<file path="src/rtl/multicycle_ctrl_if.sv">
// Control/status bundle between the multicycle sequencer and its datapath/memory.
interface multicycle_ctrl_if;
  // Instruction fields and datapath/memory status
  logic [6:0] op;
  logic [2:0] funct3;
  logic       funct7_5;
  logic       Zero;
  logic       mem_ready;
  // Strobes and selects
  logic       PCWrite;
  logic       AdrSrc;
  logic       MemReq;
  logic       MemWrite;
  logic       IRWrite;
  logic       RegWrite;
  logic [1:0] ResultSrc;
  logic [1:0] ALUSrcA;
  logic [1:0] ALUSrcB;
  logic [1:0] ImmSrc;
  logic [2:0] ALUControl;
  // Sticky status and debug
  logic       illegal;
  logic       bus_err;
  logic [3:0] state_o;

  // Sequencer side
  modport master (
    input  op, funct3, funct7_5, Zero, mem_ready,
    output PCWrite, AdrSrc, MemReq, MemWrite, IRWrite, RegWrite,
    output ResultSrc, ALUSrcA, ALUSrcB, ImmSrc, ALUControl,
    output illegal, bus_err, state_o
  );

  // Datapath/memory side
  modport slave (
    output op, funct3, funct7_5, Zero, mem_ready,
    input  PCWrite, AdrSrc, MemReq, MemWrite, IRWrite, RegWrite,
    input  ResultSrc, ALUSrcA, ALUSrcB, ImmSrc, ALUControl,
    input  illegal, bus_err, state_o
  );
endinterface

</file>
<file path="src/rtl/multicycle_ctrl.sv">
// Main sequencing FSM of the multicycle RV32I core, with a shared-memory stall watchdog.
module multicycle_ctrl #(
  parameter int unsigned TIMEOUT_CYCLES = 16,
  parameter int unsigned CNT_WIDTH      = 8
) (
  input  logic              clk,
  input  logic              rst,
  multicycle_ctrl_if.master bus
);

  typedef enum logic [3:0] {
    StFetch    = 4'd0,
    StDecode   = 4'd1,
    StMemAdr   = 4'd2,
    StMemRead  = 4'd3,
    StMemWb    = 4'd4,
    StMemWrite = 4'd5,
    StExecR    = 4'd6,
    StExecI    = 4'd7,
    StAluWb    = 4'd8,
    StBranch   = 4'd9,
    StJal      = 4'd10,
    StHalt     = 4'd15
  } state_e;

  localparam logic [6:0] OpLoad   = 7'b0000011;
  localparam logic [6:0] OpStore  = 7'b0100011;
  localparam logic [6:0] OpRType  = 7'b0110011;
  localparam logic [6:0] OpIType  = 7'b0010011;
  localparam logic [6:0] OpBranch = 7'b1100011;
  localparam logic [6:0] OpJal    = 7'b1101111;

  localparam bit WdEnable = (TIMEOUT_CYCLES != 0);
  localparam logic [CNT_WIDTH-1:0] WdLast =
    CNT_WIDTH'(WdEnable ? TIMEOUT_CYCLES - 1 : 0);

  state_e               r_state, w_state_d;
  logic                 r_illegal, w_illegal_d;
  logic                 r_bus_err, w_bus_err_d;
  logic [CNT_WIDTH-1:0] r_wd_cnt, w_wd_cnt_d;

  logic       w_mem_phase, w_stall, w_timeout;
  logic       w_alu_ok, w_br_ok;
  logic [2:0] w_alu_op;

  logic       w_pc_write, w_adr_src, w_mem_req, w_mem_write, w_ir_write, w_reg_write;
  logic [1:0] w_result_src, w_alu_src_a, w_alu_src_b, w_imm_src;
  logic [2:0] w_alu_control;

  // MemReq depends on state only, so the watchdog can see it without a comb loop
  assign w_mem_phase = r_state inside {StFetch, StMemRead, StMemWrite};
  assign w_stall     = w_mem_phase & ~bus.mem_ready;
  assign w_timeout   = WdEnable && w_stall && (r_wd_cnt == WdLast);
  assign w_br_ok     = (bus.funct3[2:1] == 2'b00);

  // ALU operation and legality for the R/I-type funct3 field
  always_comb begin
    w_alu_ok = 1'b1;
    w_alu_op = 3'b000;
    case (bus.funct3)
      3'b000:  w_alu_op = (bus.op == OpRType && bus.funct7_5) ? 3'b001 : 3'b000;
      3'b010:  w_alu_op = 3'b101;
      3'b110:  w_alu_op = 3'b011;
      3'b111:  w_alu_op = 3'b010;
      default: w_alu_ok = 1'b0;
    endcase
  end

  // State register
  always_ff @(posedge clk or negedge rst) begin
    if (!rst) begin
      r_state <= StFetch;
    end else begin
      r_state <= w_state_d;
    end
  end

  // Sticky error flags and watchdog counter
  always_ff @(posedge clk or negedge rst) begin
    if (!rst) begin
      r_illegal <= 1'b0;
      r_bus_err <= 1'b0;
      r_wd_cnt  <= '0;
    end else begin
      r_illegal <= w_illegal_d;
      r_bus_err <= w_bus_err_d;
      r_wd_cnt  <= w_wd_cnt_d;
    end
  end

  // Next-state, error flags and watchdog next value
  always_comb begin
    w_state_d   = r_state;
    w_illegal_d = r_illegal;
    w_bus_err_d = r_bus_err;
    case (r_state)
      StFetch:    if (bus.mem_ready) w_state_d = StDecode;
      StDecode: begin
        case (bus.op)
          OpLoad, OpStore: w_state_d = StMemAdr;
          OpRType:         w_state_d = w_alu_ok ? StExecR : StHalt;
          OpIType:         w_state_d = w_alu_ok ? StExecI : StHalt;
          OpBranch:        w_state_d = w_br_ok ? StBranch : StHalt;
          OpJal:           w_state_d = StJal;
          default:         w_state_d = StHalt;
        endcase
        if (w_state_d == StHalt) w_illegal_d = 1'b1;
      end
      StMemAdr:   w_state_d = (bus.op == OpLoad) ? StMemRead : StMemWrite;
      StMemRead:  if (bus.mem_ready) w_state_d = StMemWb;
      StMemWb:    w_state_d = StFetch;
      StMemWrite: if (bus.mem_ready) w_state_d = StFetch;
      StExecR,
      StExecI:    w_state_d = StAluWb;
      StAluWb,
      StBranch:   w_state_d = StFetch;
      StJal:      w_state_d = StAluWb;
      StHalt:     w_state_d = StHalt;
      default:    w_state_d = StHalt;
    endcase
    // A transfer completing on the last allowed cycle wins, since w_timeout needs a stall
    if (w_timeout) begin
      w_state_d   = StHalt;
      w_bus_err_d = 1'b1;
    end
    if (!WdEnable || !w_stall || (w_state_d != r_state)) begin
      w_wd_cnt_d = '0;
    end else begin
      w_wd_cnt_d = r_wd_cnt + 1'b1;
    end
  end

  // Moore outputs with mem_ready gating in FETCH; strobes forced low while in reset
  always_comb begin
    w_pc_write    = 1'b0;
    w_adr_src     = 1'b0;
    w_mem_req     = 1'b0;
    w_mem_write   = 1'b0;
    w_ir_write    = 1'b0;
    w_reg_write   = 1'b0;
    w_result_src  = 2'b00;
    w_alu_src_a   = 2'b00;
    w_alu_src_b   = 2'b00;
    w_imm_src     = 2'b00;
    w_alu_control = 3'b000;
    case (r_state)
      StFetch: begin
        w_mem_req = 1'b1;
        if (bus.mem_ready) begin
          w_ir_write   = 1'b1;
          w_pc_write   = 1'b1;
          w_alu_src_b  = 2'b10;
          w_result_src = 2'b10;
        end
      end
      StDecode: begin
        w_alu_src_a = 2'b01;
        w_alu_src_b = 2'b01;
        case (bus.op)
          OpStore:  w_imm_src = 2'b01;
          OpBranch: w_imm_src = 2'b10;
          OpJal:    w_imm_src = 2'b11;
          default:  w_imm_src = 2'b00;
        endcase
      end
      StMemAdr: begin
        w_alu_src_a = 2'b10;
        w_alu_src_b = 2'b01;
        w_imm_src   = (bus.op == OpStore) ? 2'b01 : 2'b00;
      end
      StMemRead: begin
        w_mem_req = 1'b1;
        w_adr_src = 1'b1;
      end
      StMemWb: begin
        w_result_src = 2'b01;
        w_reg_write  = 1'b1;
      end
      StMemWrite: begin
        w_mem_req   = 1'b1;
        w_mem_write = 1'b1;
        w_adr_src   = 1'b1;
      end
      StExecR: begin
        w_alu_src_a   = 2'b10;
        w_alu_control = w_alu_op;
      end
      StExecI: begin
        w_alu_src_a   = 2'b10;
        w_alu_src_b   = 2'b01;
        w_alu_control = w_alu_op;
      end
      StAluWb:    w_reg_write = 1'b1;
      StBranch: begin
        w_alu_src_a   = 2'b10;
        w_alu_control = 3'b001;
        // Only beq/bne reach this state, so funct3[0] selects the polarity
        w_pc_write    = bus.funct3[0] ? ~bus.Zero : bus.Zero;
      end
      StJal: begin
        w_alu_src_a = 2'b01;
        w_alu_src_b = 2'b10;
        w_pc_write  = 1'b1;
      end
      default: ;
    endcase
    if (!rst) begin
      w_pc_write  = 1'b0;
      w_mem_req   = 1'b0;
      w_mem_write = 1'b0;
      w_ir_write  = 1'b0;
      w_reg_write = 1'b0;
    end
  end

  assign bus.PCWrite    = w_pc_write;
  assign bus.AdrSrc     = w_adr_src;
  assign bus.MemReq     = w_mem_req;
  assign bus.MemWrite   = w_mem_write;
  assign bus.IRWrite    = w_ir_write;
  assign bus.RegWrite   = w_reg_write;
  assign bus.ResultSrc  = w_result_src;
  assign bus.ALUSrcA    = w_alu_src_a;
  assign bus.ALUSrcB    = w_alu_src_b;
  assign bus.ImmSrc     = w_imm_src;
  assign bus.ALUControl = w_alu_control;
  assign bus.illegal    = r_illegal;
  assign bus.bus_err    = r_bus_err;
  assign bus.state_o    = r_state;

endmodule

</file>
<file path="src/flat_wrapper.sv">
// flat-port wrapper written by rule: the top's interface ports become plain ports
module multicycle_ctrl_flat 
#(
  parameter int unsigned TIMEOUT_CYCLES = 16,
  parameter int unsigned CNT_WIDTH      = 8
)
  (clk, rst, bus_op, bus_funct3, bus_funct7_5, bus_Zero, bus_mem_ready, bus_PCWrite, bus_AdrSrc, bus_MemReq, bus_MemWrite, bus_IRWrite, bus_RegWrite, bus_ResultSrc, bus_ALUSrcA, bus_ALUSrcB, bus_ImmSrc, bus_ALUControl, bus_illegal, bus_bus_err, bus_state_o);
  multicycle_ctrl_if bus_i ();
  input  logic clk;
  input  logic rst;
  input wire logic [$bits(bus_i.op)-1:0] bus_op;
  input wire logic [$bits(bus_i.funct3)-1:0] bus_funct3;
  input wire logic [$bits(bus_i.funct7_5)-1:0] bus_funct7_5;
  input wire logic [$bits(bus_i.Zero)-1:0] bus_Zero;
  input wire logic [$bits(bus_i.mem_ready)-1:0] bus_mem_ready;
  output wire logic [$bits(bus_i.PCWrite)-1:0] bus_PCWrite;
  output wire logic [$bits(bus_i.AdrSrc)-1:0] bus_AdrSrc;
  output wire logic [$bits(bus_i.MemReq)-1:0] bus_MemReq;
  output wire logic [$bits(bus_i.MemWrite)-1:0] bus_MemWrite;
  output wire logic [$bits(bus_i.IRWrite)-1:0] bus_IRWrite;
  output wire logic [$bits(bus_i.RegWrite)-1:0] bus_RegWrite;
  output wire logic [$bits(bus_i.ResultSrc)-1:0] bus_ResultSrc;
  output wire logic [$bits(bus_i.ALUSrcA)-1:0] bus_ALUSrcA;
  output wire logic [$bits(bus_i.ALUSrcB)-1:0] bus_ALUSrcB;
  output wire logic [$bits(bus_i.ImmSrc)-1:0] bus_ImmSrc;
  output wire logic [$bits(bus_i.ALUControl)-1:0] bus_ALUControl;
  output wire logic [$bits(bus_i.illegal)-1:0] bus_illegal;
  output wire logic [$bits(bus_i.bus_err)-1:0] bus_bus_err;
  output wire logic [$bits(bus_i.state_o)-1:0] bus_state_o;
  assign bus_i.op = bus_op;
  assign bus_i.funct3 = bus_funct3;
  assign bus_i.funct7_5 = bus_funct7_5;
  assign bus_i.Zero = bus_Zero;
  assign bus_i.mem_ready = bus_mem_ready;
  assign bus_PCWrite = bus_i.PCWrite;
  assign bus_AdrSrc = bus_i.AdrSrc;
  assign bus_MemReq = bus_i.MemReq;
  assign bus_MemWrite = bus_i.MemWrite;
  assign bus_IRWrite = bus_i.IRWrite;
  assign bus_RegWrite = bus_i.RegWrite;
  assign bus_ResultSrc = bus_i.ResultSrc;
  assign bus_ALUSrcA = bus_i.ALUSrcA;
  assign bus_ALUSrcB = bus_i.ALUSrcB;
  assign bus_ImmSrc = bus_i.ImmSrc;
  assign bus_ALUControl = bus_i.ALUControl;
  assign bus_illegal = bus_i.illegal;
  assign bus_bus_err = bus_i.bus_err;
  assign bus_state_o = bus_i.state_o;
  multicycle_ctrl #(.TIMEOUT_CYCLES(TIMEOUT_CYCLES), .CNT_WIDTH(CNT_WIDTH)) u_core (.clk(clk), .rst(rst), .bus(bus_i));
endmodule
</file>
<file path="config.mk">
export PLATFORM = ihp-sg13g2
export DESIGN_NAME = multicycle_ctrl_flat
export DESIGN_NICKNAME = d
export VERILOG_FILES = /design/src/rtl/multicycle_ctrl_if.sv /design/src/rtl/multicycle_ctrl.sv /design/src/flat_wrapper.sv
export SDC_FILE = /design/constraint.sdc
export NUM_CORES = 1
export LEC_CHECK = 0
export BUFFER_PORTS_ARGS = -buffer_cell sg13g2_buf_4
export CAP_MARGIN = 20
export CORE_ASPECT_RATIO = 0.9
export CORE_MARGIN = 22
export CORE_UTILIZATION = 40
export CTS_BUF_LIST = sg13g2_buf_4 sg13g2_buf_8 sg13g2_buf_16
export CTS_CLUSTER_DIAMETER = 30
export CTS_CLUSTER_SIZE = 7
export DETAILED_ROUTE_END_ITERATION = 7
export MAX_ROUTING_LAYER = Metal4
export SETUP_SLACK_MARGIN = 0.3
export SLEW_MARGIN = 20
export SYNTH_ARGS = -nofsm -noshare
export SYNTH_HDL_FRONTEND = slang
export SYNTH_SLANG_ARGS = --single-unit
</file>
<file path="constraint.sdc">
create_clock -name clk -period 1 [get_ports clk]
set_input_delay 0 -clock clk [delete_from_list [all_inputs] [get_ports clk]]
set_output_delay 0 -clock clk [all_outputs]
set_load 0.01 [all_outputs]
</file>
**Word-level counts from Yosys, hierarchy flattened**

Index checks and enable logic that the tools add are counted.

- Bits in registers: 14
- Input bits: 15
- Output and inout port bits: 23

- Add/subtract/negate cells: 1
- Eq/ne operators: 22
- Multiplexer cells: 36
- Bitwise operators: 3
- Reductions and logical operators: 20

Operator list:

| operator | count |
|---|---|
| 4-bit 2-to-1 mux | 7 |
| 4-bit one-hot mux with 7 select lines | 1 |
| 4-bit one-hot mux with 5 select lines | 1 |
| 4-bit by 3-bit equality test with 1-bit output, second input constant | 4 |
| 4-bit equality test, second input constant | 4 |
| 1-bit 2-to-1 mux | 15 |
| 7-bit by 6-bit equality test with 1-bit output, second input constant | 2 |
| 7-bit equality test, second input constant | 2 |
| 2-bit one-hot mux with 2 select lines | 3 |
| 2-bit one-hot mux with 3 select lines | 2 |
| 3-bit one-hot mux with 4 select lines | 1 |
| 3-bit OR reduction | 4 |
| 2-bit OR reduction | 5 |
| 8-bit by 1-bit adder with 8-bit output, second input constant | 1 |
| 4-bit by 2-bit equality test with 1-bit output, second input constant | 2 |
| 8-bit by 4-bit equality test with 1-bit output, second input constant | 1 |
| 8-bit 2-to-1 mux | 1 |
| 4-bit OR reduction | 2 |
| 7-bit by 2-bit equality test with 1-bit output, second input constant | 1 |
| 7-bit by 5-bit equality test with 1-bit output, second input constant | 1 |
| 3-bit equality test, second input constant | 2 |
| 3-bit 2-to-1 mux | 2 |
| 3-bit one-hot mux with 2 select lines | 1 |
| 4-bit by 1-bit equality test with 1-bit output, second input constant | 1 |
| other kinds (14) | 16 |

**Logic depth before layout (Yosys ltp)**

Gate-level depths: netlist of the first run.

- Word-level depth: 11
- Mapped depth: 6

**Worst setup path after synthesis of the first run**

Ideal clock, no wire load.

- Path kind: reg-to-reg
- Start: register u_core.r_state[1] (netlist: u_core.bus.state_o[1])
- End: register u_core.r_illegal (netlist: u_core.bus.illegal)
- Library setup time: 0.117 ns
- Arrival time: 0.801 ns
- Slack: 0.082 ns
- Stages on the path, launching flop included: 6
- Period minus slack after synthesis: 0.918 ns
- Path through: dfrbpq_1 > buf_8 > nand2b_2 > or2_1 > a221oi_1 > a21o_1

- Longest elaborated chain between the ends: 2

Ends and longest elaborated chain:

| element | RTL line | text |
|---|---|---|
| start: declaration | multicycle_ctrl.sv:37 | `state_e r_state, w_state_d;` |
| start signal: assignment | multicycle_ctrl.sv:72 | `r_state <= StFetch;` |
| start signal: assignment | multicycle_ctrl.sv:74 | `r_state <= w_state_d;` |
| 4-bit by 1-bit equality test with 1-bit output | multicycle_ctrl.sv:96 | `case (r_state)` |
| 2-bit AND reduction (no line) | n/a |  |
| end signal: assignment | multicycle_ctrl.sv:85 | `r_illegal <= w_illegal_d;` |
| end: declaration | multicycle_ctrl.sv:38 | `logic r_illegal, w_illegal_d;` |

Every way passes these cells.
A chain may end at the register's enable or synchronous reset.

**Worst setup path after layout of the first run**

- Start: register u_core.r_state[0] (netlist: u_core.bus.state_o[0])
- End: register u_core.r_state[1] (netlist: u_core.bus.state_o[1])

- Longest elaborated chain between the ends: 5
- Elaborated cells on any way between the ends: 18

Ends and longest elaborated chain:

| element | RTL line | text |
|---|---|---|
| parallel branches: the longest is 4 deep, another holds 4-bit one-hot mux with 7 select lines | n/a |  |
| 4-bit 2-to-1 mux (*) | multicycle_ctrl.sv:122 | `if (w_timeout) begin` |
| via u_core.w_state_d[1] | multicycle_ctrl.sv:37 |  |

Mark *: on every way through the listed nets, which the timed path passes.

==> out/results.tsv, run 1 <==
stage	metric	value	unit
outcome	status	finished, violations left	
outcome	violations	negative setup slack	
timing	finalCritPeriodShare	106.5	%
power_and_ir_drop	intPower	2.449	mW
timing	worst_pin_slew	0.2060	ns
worst_setup_path	cp.buffers_inverters	1	
synthesis	synth_most_common_cell	nor2_1	
global_route	antenna_found_initial	0	
detailed_routing	via_per_inst	5.718	
layout	drive_above_1_share	43.27	%
power_and_ir_drop	power_switching	1.248	mW
timing	finalSetupViolations	10	
synthesis	avgSynthCellArea	13.78	sq um
floorplanning	num_rows	17	
placed_design	gp_congestion	0.6278	
detailed_routing	routed-wl-metal3	2332	um
timing	fin_skew	0.003276	ns
detailed_routing	drc	0	
synthesis	synth.area.top_cells	dfrbpq_1 (34%), nor2_1 (8.3%), xor2_1 (5.8%)	
detailed_routing	ant_nets	0	
detailed_routing	route.metal4.wl	147	um
synthesis	synth.distinct_cells	31	
worst_setup_path	crit_chain	xor2_1 > mux2_1 > nor4_2 > buf_2 > nor3_2 > nand4_1	
clocking	clkSlewWorstSetupHoldPaths	0.05	ns
layout	nets	261	
layout	multi_input_area	1386	sq um
power_and_ir_drop	pwr-share-seq	26.8	%
synthesis	synth_top_cell_by_area	dfrbpq_1	
clocking	numCtsBuffers	3	
floorplanning	io_pins	38	
power_and_ir_drop	ir_drop	3.847	mV
floorplanning	initial_core_util	42.09	%
timing	finalHoldViolations	0	
synthesis	ys_dominant_reg_cell	dfrbpq_1	
timing	max_freq	938.8	MHz
global_route	grt_max_degree	9	
detailed_routing	drt_wl_total	6058	um
power_and_ir_drop	power.density	1069	nW/um^2
synthesis	synth_common_cells	nor2_1 (23), dfrbpq_1 (14), nand2b_1 (12)	
placed_design	hpwl	3908	um
worst_setup_path	worstSetupPathType	reg -> reg	
layout	ff_latch_area	700.4	sq um
power_and_ir_drop	combinationalPowerShare	67.0	%
clocking	clock-root-buffer	buf_4	
floorplanning	die_h	111.3	um
power_and_ir_drop	leakage	116.2	nW
timing	whs	0.01679	ns
global_route	grt_pass1_vias	1350	
clocking	hold_buffers	0	
floorplanning	taps	0	
floorplanning	fp.dieArea	13220	sq um
detailed_routing	firstDrtPassIters	4	
worst_setup_path	cp_data_arrival_time	1.11	ns
worst_setup_path	slowest_delay	0.23	ns
clocking	clockBufferDepth	2	
global_route	track_usage	8.009	%
global_route	overflow	0	
synthesis	synth_seq_cells	14	
hold_path	min_path_type	in -> async	
placed_design	preCtsSetupSlack	-0.002234	ns
detailed_routing	initialDrtViolationCount	71	
worst_setup_path	cp_num_cells	6	
worst_setup_path	worstPathMaxFanout	5	
synthesis	syn-cell-area	2012	sq um
synthesis	synthDominantCellAreaShare	34.09	%
timing	layout_setup_ws	-0.06519	ns
worst_setup_path	crit_family	simple AND/OR/NAND/NOR gates	
global_route	grt_pass1_wl	8683	um
timing	max_slew_margin	91.78	%
clocking	htreeDepth	1	
detailed_routing	dr_total_vias	1401	
synthesis	yosysWarnings	1	
synthesis	syn_nets	161	
layout	syn2layout_area_growth	71.96	%
layout	utilization	72.37	%
power_and_ir_drop	clkPwrFrac	6.2	%
worst_setup_path	cp_slowest_cell	dfrbpq_2	
timing	tns	-0.3450	ns
job	max-cap-violations	0	
detailed_routing	post_drt_wl_per_cell	24.73	um
layout	layout.cells.non_filler	245	
clocking	cts_num_sinks	14	
timing	finalCriticalPeriod	1.065	ns
clocking	cts_tree	done	
floorplanning	die_x	118.8	um
clocking	clkLatencyLatePin	0.17	ns
layout	fillers	223	
synthesis	ys_seq_area_share	34.09	%
timing	rsz0062_at_grt	true	
power_and_ir_drop	swShare	33.76	%
timing	final_max_slew_viol_count	0	
synthesis	synth_cells	146	
worst_setup_path	end_kind	flip-flop	
detailed_routing	wirelength_metal2	3578	um
worst_setup_path	cp-start-kind	flip-flop	
worst_setup_path	required	1.05	ns
floorplanning	core	4781	sq um
worst_setup_path	reg2reg_depth	6	
timing	drv_fanout	0	
layout	antennaDiodeCount	0	
placed_design	portBuffers	37	
placed_design	dp.cells	195	
==> timing repair <==
item,in CTS,in global routing
endpoints found under the hold margin,0,0
cloned,0,0
resized for setup,54,21
setup endpoints to repair,32,32
pin swaps,30,13
setup buffers,37,9
==> per-stage QoR <==
stage	cell area (sq um)	power, mW
after floorplan	2041	1.846
after global placement	2631	2.378
after detailed placement	2631	2.403
after CTS	3259	3.328
after global routing	3460	3.881
final	3460	3.697
==> logic make-up (layout without fill, tap and decap cells) <==
family / count (synthesis) / after routing / synth area share (%)
AOI/OAI and AO/OA: 21 / 21 / 10.82
xor gates and xnor gates: 10 / 10 / 7.214
buffers and inverters: 11 / 110 / 4.599
DFF: 14 / 14 / 34.09
muxes: 4 / 4 / 3.607
and+or+nand+nor: 86 / 86 / 39.68
==> registers in the layout (all words and copies together) (netlist names) <==
| register | cells |
|---|---|
| u_core.bus.state_o | 4 |
| u_core.bus.illegal | 1 |
| u_core.bus.bus_err | 1 |
| u_core.r_wd_cnt | 8 |
==> area by class of cell <==
| class | count | area share, % |
|---|---|---|
| repair buffers | 101 | 37.44 |
| multi-input cells | 121 | 40.06 |
| clock buffers | 3 | 1.259 |
| inverters | 5 | 0.8390 |
| flip-flops and latches | 14 | 20.24 |
| clock inverters | 1 | 0.1573 |
==> per-layer routing <==
layer	vias to the layer above	GRT usage [%]	part of all wire [%]
Metal5	-	-	0
Metal4	0	0	2.4
Metal3	32	7.782	38
Metal2	656	16.32	59
Metal1	713	-	-
==> worst reg2reg max path, stage by stage, from the launching register on <==
cell and delay, ns:
dfrbpq_2 0.23, xor2_1 0.17, mux2_1 0.16, nor4_2 0.05, buf_2 0.11, nor3_2 0.11
nand4_1 0.10
==> path summary, 6_finish.rpt <==
kind                                                       from                         endpoint  slack, ns
worst max-delay path            u_core.bus.state_o[0]$_DFF_PN0_  u_core.bus.state_o[1]$_DFF_PN0_      -0.07
worst min-delay path                                        rst     u_core.r_wd_cnt[5]$_DFF_PN0_       0.02
min in group clk                                      bus_op[5]  u_core.bus.state_o[2]$_DFF_PN0_       0.09
max in group asynchronous                                   rst     u_core.r_wd_cnt[6]$_DFF_PN0_       0.76
worst min register to register   u_core.bus.illegal$_DFFE_PN0P_   u_core.bus.illegal$_DFFE_PN0P_       0.29
worst max register to register  u_core.bus.state_o[0]$_DFF_PN0_  u_core.bus.state_o[1]$_DFF_PN0_      -0.07
==> cell usage in the layout, fill, tap and decap left out, types with 5 or more instances in the layout <==
| master | count |
|---|---|
| nor2_2 | 17 |
| nand3_1 | 5 |
| buf_8 | 20 |
| nor3_2 | 8 |
| xor2_1 | 8 |
| buf_4 | 34 |
| dfrbpq_2 | 8 |
| nor2_1 | 7 |
| buf_2 | 6 |
| inv_1 | 5 |
| nand2b_1 | 10 |
| o21ai_1 | 7 |
| dfrbpq_1 | 6 |
| buf_1 | 44 |
| nand2_1 | 9 |
==> power by group through the flow <==
stage               sequential, mW  combinational [mW]  clock, mW
global route                 0.998                2.63      0.250
detailed placement           0.986                1.42          0
finish                       0.993                2.48      0.228
floorplan                     1.01               0.837          0
CTS                          0.987                2.11      0.233
global placement             0.981                1.40          0
Note: power is estimated with default switching activity, not from simulation.
==> inputs of run 2 (changes only) <==
GPL_TIMING_DRIVEN = 0   (was unset)
clock period = 1.3 ns   (was 1 ns; I/O delays follow)
==> out/results.tsv, run 2 (same netlist as run 1, synthesis figures left out) <==
stage	metric	value	unit
worst_setup_path	cp_num_cells	8	
layout	antennaDiodeCount	0	
worst_setup_path	reg2reg_depth	8	
timing	layout_setup_ws	0.1572	ns
worst_setup_path	cp-start-kind	flip-flop	
placed_design	hpwl	4060	um
detailed_routing	via_per_inst	5.722	
hold_path	hold_depth	3	
detailed_routing	dr_total_vias	1356	
floorplanning	io_pins	38	
layout	ff_latch_area	693.1	sq um
clocking	hold_buffers	0	
floorplanning	num_rows	17	
timing	finalCriticalPeriod	1.143	ns
worst_setup_path	crit_family	simple AND/OR/NAND/NOR gates	
detailed_routing	wirelength_metal2	3187	um
timing	finalCritPeriodShare	87.91	%
timing	finalHoldViolations	0	
layout	syn2layout_area_growth	65.37	%
detailed_routing	drc	0	
floorplanning	taps	0	
global_route	antenna_found_initial	0	
placed_design	portBuffers	37	
layout	utilization	69.60	%
floorplanning	die_h	111.3	um
clocking	clkSlewWorstSetupHoldPaths	0.04	ns
layout	regMostFlops	u_core.r_wd_cnt	
global_route	overflow	0	
clocking	numCtsBuffers	3	
worst_setup_path	worstSetupPathType	reg -> reg	
layout	nets	254	
timing	whs	0.09921	ns
timing	drv_fanout	0	
timing	tns	0	ns
worst_setup_path	cp.buffers_inverters	4	
worst_setup_path	crit_chain	buf_8 > buf_16 > buf_1 > inv_2 > mux2_2 > nor4_2 > nor3_2 > nand3_1	
detailed_routing	ant_nets	0	
floorplanning	core	4781	sq um
job	max-cap-violations	0	
timing	finalSetupViolations	0	
layout	multi_input_area	1361	sq um
floorplanning	initial_core_util	42.09	%
detailed_routing	routed-wl-metal3	2393	um
clocking	clock-root-buffer	buf_4	
worst_setup_path	end_kind	flip-flop	
worst_setup_path	slowest_delay	0.20	ns
clocking	clkLatencyLatePin	0.17	ns
global_route	grt_pass1_vias	1387	
placed_design	gp_congestion	0.6342	
timing	worst_pin_slew	0.2195	ns
power_and_ir_drop	ir_drop	6.418	mV
global_route	grt_pass1_wl	8604	um
outcome	status	finished, final reports clean	
clocking	clockBufferDepth	2	
power_and_ir_drop	power.density	820.6	nW/um^2
clocking	cts_tree	done	
layout	fillers	230	
detailed_routing	post_drt_wl_per_cell	24.14	um
floorplanning	die_x	118.8	um
timing	max_slew_margin	91.24	%
layout	drive_above_1_share	39.66	%
global_route	track_usage	7.965	%
power_and_ir_drop	leakage	121.5	nW
layout	largest_reg_flops	8	
hold_path	min_path_type	in -> reg	
worst_setup_path	cp_slowest_cell	dfrbpq_2	
detailed_routing	initialDrtViolationCount	116	
power_and_ir_drop	total_power	2.731	mW
floorplanning	fp.dieArea	13220	sq um
placed_design	preCtsSetupSlack	0.1329	ns
layout	final_cell_mix	buf_1 (41), buf_4 (38), nor2_2 (15), buf_8 (11)	
timing	fin_skew	0.003389	ns
clocking	cts_num_sinks	14	
timing	max_freq	875.0	MHz
layout	final_common_cell	buf_1	
detailed_routing	firstDrtPassIters	4	
timing	rsz0062_at_grt	true	
worst_setup_path	required	1.35	ns
timing	final_max_slew_viol_count	0	
global_route	grt_max_degree	9	
worst_setup_path	cp_data_arrival_time	1.19	ns
detailed_routing	route.metal4.wl	140	um
worst_setup_path	worstPathMaxFanout	5	
detailed_routing	drt_wl_total	5721	um
clocking	htreeDepth	1	
## run 2: changes by cell type in the layout (fill, tap and decap cells not counted), sizes merged
| cell | previous run | this run |
|---|---|---|
| buf | 104 | 97 |
| inv | 6 | 5 |
## run 2: worst register-to-register path: cells and delay by family, from the launching register on
| kind | cells | stage delay (ns) |
|---|---|---|
| buf+inv | 4 | 0.27 |
| flops | 1 | 0.20 |
| mux | 1 | 0.19 |
| simple gates | 3 | 0.37 |
## run 2: cell type report
class / instances / area share, %
sequential: 14 / 20.83
buffer: 6 / 3.381
multi-input combinational: 121 / 40.89
timing repair buffer: 88 / 32.72
inverter: 5 / 0.8724
clock buffer: 3 / 1.309
## run 2: path summary, 6_finish.rpt
| kind | startpoint | endpoint | slack [ns] |
|---|---|---|---|
| worst max-delay path | u_core.bus.state_o[1]$_DFF_PN0_ | u_core.bus.state_o[2]$_DFF_PN0_ | 0.16 |
| worst min-delay path | bus_op[5] | u_core.bus.state_o[2]$_DFF_PN0_ | 0.1 |
| worst max register to register | u_core.bus.state_o[1]$_DFF_PN0_ | u_core.bus.state_o[2]$_DFF_PN0_ | 0.16 |
| worst min register to register | u_core.bus.illegal$_DFFE_PN0P_ | u_core.bus.illegal$_DFFE_PN0P_ | 0.29 |
| max in group asynchronous | rst | u_core.r_wd_cnt[1]$_DFF_PN0_ | 0.79 |
| min in group asynchronous | rst | u_core.bus.state_o[0]$_DFF_PN0_ | 0.22 |
## run 2: where the power goes
part / internal [mW] / switching, mW
sequential: 0.707 / 0.0620
clock: 0.0851 / 0.0829
combinational: 1.02 / 0.772
total: 1.81 / 0.917
## run 2: metrics by stage
| step | area [sq um] | instances |
|---|---|---|
| after floorplan | 2012 | 146 |
| after global routing | 3328 | 237 |
| final | 3328 | 237 |
| after global placement | 2549 | 183 |
| after detailed placement | 2600 | 190 |
| after CTS | 3101 | 226 |
## run 2: repair_timing
item                                    4_1_cts  5_1_grt
pin swaps                                    10        8
endpoints found under the setup margin       30       31
gates resized for setup                      37       26
setup buffers                                33       11
## run 2: layer usage
metal / GRT usage (%) / part of all wire [%]
Metal3: 9.034 / 42
Metal5: - / 0
Metal2: 14.51 / 56
Metal4: 0 / 2.4
==> inputs of run 3 (changes only) <==
ABC_AREA = 1   (was unset)
==> out/results.tsv, run 3 <==
stage	metric	value	unit
timing	whs	0.06920	ns
clocking	clock-root-buffer	buf_4	
layout	syn2layout_area_growth	51.75	%
placed_design	preCtsSetupSlack	0.1561	ns
synthesis	synthDominantCellAreaShare	35.76	%
power_and_ir_drop	total_power	787.4	uW
worst_setup_path	cp_data_arrival_time	1.15	ns
global_route	overflow	0	
floorplanning	core	4658	sq um
synthesis	synth_cells	151	
synthesis	avgSynthCellArea	12.70	sq um
worst_setup_path	reg2reg_depth	9	
worst_setup_path	worstSetupPathType	reg -> reg	
worst_setup_path	reg2reg_to	u_core.r_wd_cnt[1]$_DFF_PN0_	
timing	layout_setup_ws	0.2107	ns
hold_path	min_path_type	in -> reg	
worst_setup_path	crit_chain	nor2_2 > nand2_2 > nand3_1 > nand3_1 > nand3_1 > nand2_2 > nand2_2 > buf_8 > nor2b_2	
synthesis	synth_comb_area_leader	simple AND/OR/NAND/NOR gates	
power_and_ir_drop	swShare	13.96	%
detailed_routing	initialDrtViolationCount	45	
timing	fin_skew	0.003100	ns
power_and_ir_drop	clkPwrFrac	21.4	%
floorplanning	die_h	109.7	um
global_route	antenna_found_initial	0	
timing	max_freq	918.0	MHz
global_route	track_usage	7.005	%
floorplanning	fp.dieArea	12830	sq um
detailed_routing	drt_wl_total	4652	um
timing	drv_fanout	0	
detailed_routing	ant_nets	0	
global_route	grt_pass1_wl	7459	um
worst_setup_path	slowest_delay	0.22	ns
timing	finalSetupViolations	0	
synthesis	synth_common_cells	nand2_1 (23), nor2_1 (17), inv_1 (15), nand3_1 (15), dfrbpq_1 (14)	
synthesis	ys_seq_area_share	35.76	%
clocking	cts_num_sinks	14	
synthesis	synth_most_common_cell	nand2_1	
placed_design	portBuffers	37	
hold_path	hold_depth	3	
synthesis	synth.distinct_cells	24	
synthesis	synth_seq_cells	14	
detailed_routing	firstDrtPassIters	4	
floorplanning	io_pins	38	
layout	drive_above_1_share	40.77	%
worst_setup_path	cp-start-kind	flip-flop	
floorplanning	initial_core_util	41.18	%
timing	finalCriticalPeriod	1.089	ns
placed_design	gp_congestion	0.6496	
timing	tns	0	ns
clocking	clkSlewWorstSetupHoldPaths	0.05	ns
power_and_ir_drop	combinationalPowerShare	7.1	%
power_and_ir_drop	leakage	130.1	nW
floorplanning	taps	0	
power_and_ir_drop	pwr-share-seq	71.6	%
placed_design	hpwl	3501	um
layout	utilization	62.49	%
synthesis	syn-cell-area	1918	sq um
clocking	cts_tree	done	
outcome	status	finished, final reports clean	
clocking	numCtsBuffers	3	
power_and_ir_drop	power_switching	109.9	uW
synthesis	synth_xor_xnor_area_share	5.298	%
floorplanning	num_rows	17	
job	max-cap-violations	0	
timing	max_slew_margin	91.40	%
detailed_routing	dr_total_vias	1241	
clocking	clkLatencyLatePin	0.17	ns
layout	antennaDiodeCount	0	
synthesis	syn_nets	166	
layout	largest_reg_flops	8	
timing	finalHoldViolations	0	
synthesis	ys_dominant_reg_cell	dfrbpq_1	
synthesis	synth_simple_gate_area_share	45.98	%
timing	worst_pin_slew	0.2157	ns
worst_setup_path	reg2reg_from	u_core.bus.state_o[2]$_DFF_PN0_	
hold_path	min_to	u_core.bus.state_o[2]$_DFF_PN0_	
detailed_routing	via_per_inst	5.326	
timing	final_max_slew_viol_count	0	
power_and_ir_drop	power.density	270.5	nW/um^2
clocking	htreeDepth	1	
synthesis	synth.area.mux_share	0	%
worst_setup_path	reg2reg_setup_slack	0.21	ns
worst_setup_path	required	1.36	ns
global_route	grt_max_degree	9	
worst_setup_path	end_kind	flip-flop	
layout	regMostFlops	u_core.r_wd_cnt	
worst_setup_path	cp_slowest_cell	dfrbpq_2	
hold_path	hold_start	bus_mem_ready	
layout	final_common_cell	buf_4	
floorplanning	die_x	117.0	um
synthesis	synth-compound-area-share	6.242	%
detailed_routing	drc	0	
synthesis	synth.area.top_cells	dfrbpq_1 (36%), nand2_1 (8.7%), nand3_1 (7.1%)	
synthesis	yosysWarnings	1	
power_and_ir_drop	ir_drop	2.932	mV
global_route	grt_pass1_vias	1297	
worst_setup_path	worstPathMaxFanout	8	
synthesis	synth_top_cell_by_area	dfrbpq_1	
power_and_ir_drop	intPower	677.3	uW
timing	rsz0062_at_grt	true	
detailed_routing	post_drt_wl_per_cell	19.97	um
clocking	clockBufferDepth	2	
timing	finalCritPeriodShare	83.79	%
layout	final_cell_mix	buf_4 (39), buf_1 (38), nand2_1 (19), nand2_2 (15), nand3_1 (15)	
layout	nets	250	
run 3: cell count changes after synthesis, sizes merged, moves of 6 or more:
cell / delta
nand2: +23
inv: +16
nand2b: -10
nand3: +10
buf: -6
nor2b: +10
run 3: metal layers:
metal	up-vias	wire (um)	GRT usage [%]	share of wire [%]
Metal1	653	-	-	-
Metal2	550	2614	12.96	56
Metal3	38	1917	7.793	41
Metal4	0	120	0	2.6
Metal5	-	0	-	0
run 3: critical path: cells and delay by family (launching register included):
family,cells,cell delay [ns]
DFF,1,0.22
and+or+nand+nor,8,0.64
buffers and inverters,1,0.10
run 3: layout make-up:
class,instances,area (sq um)
fill,256,1747
multi-input combinational,116,1150
sequential,14,696.7
inverter,21,139.7
timing repair buffer,79,880.0
clock buffer,3,43.55
run 3: power by group through the flow:
stage,Clock (mW),Sequential (mW),Combinational [mW]
2_1_floorplan,0,0.571,0.0159
3_3_place_gp,0,0.570,0.0505
3_5_place_dp,0,0.570,0.0527
4_1_cts,0.172,0.563,0.0549
5_1_grt,0.187,0.562,0.0616
6_report,0.168,0.563,0.0557
run 3: cells by family (layout without fill, tap and decap cells):
group	after synthesis	count (layout)
DFF	14	14
xor gates and xnor gates	7	7
and+or+nand+nor	97	97
buffers and inverters	21	103
AOI/OAI and AO/OA	12	12
run 3: timing repair:
action	CTS	global route
setup endpoints to repair	14	21
resized for setup	11	12
pin swaps	13	13
hold endpoints to repair	1	0
hold buffers	1	0
setup buffers	27	12
run 3: metrics by stage:
stage / cells / area (sq um)
after floorplan: 151 / 1921
after global placement: 188 / 2459
after detailed placement: 190 / 2473
after CTS: 221 / 2780
after global routing: 233 / 2910
final: 233 / 2910
run 3: worst max-delay path by stage:
stage	from	endpoint	slack (ns)	cells after the start
after floorplan	u_core.bus.state_o[3]$_DFF_PN0_	u_core.r_wd_cnt[0]$_DFF_PN0_	0.30	8
after global placement	u_core.bus.state_o[3]$_DFF_PN0_	u_core.r_wd_cnt[1]$_DFF_PN0_	0.18	8
after detailed placement	u_core.bus.state_o[3]$_DFF_PN0_	u_core.r_wd_cnt[1]$_DFF_PN0_	0.16	8
after CTS	u_core.r_wd_cnt[0]$_DFF_PN0_	u_core.r_wd_cnt[7]$_DFF_PN0_	0.29	8
after global routing	u_core.bus.state_o[2]$_DFF_PN0_	u_core.r_wd_cnt[1]$_DFF_PN0_	0.13	9
final	u_core.bus.state_o[2]$_DFF_PN0_	u_core.r_wd_cnt[1]$_DFF_PN0_	0.21	9
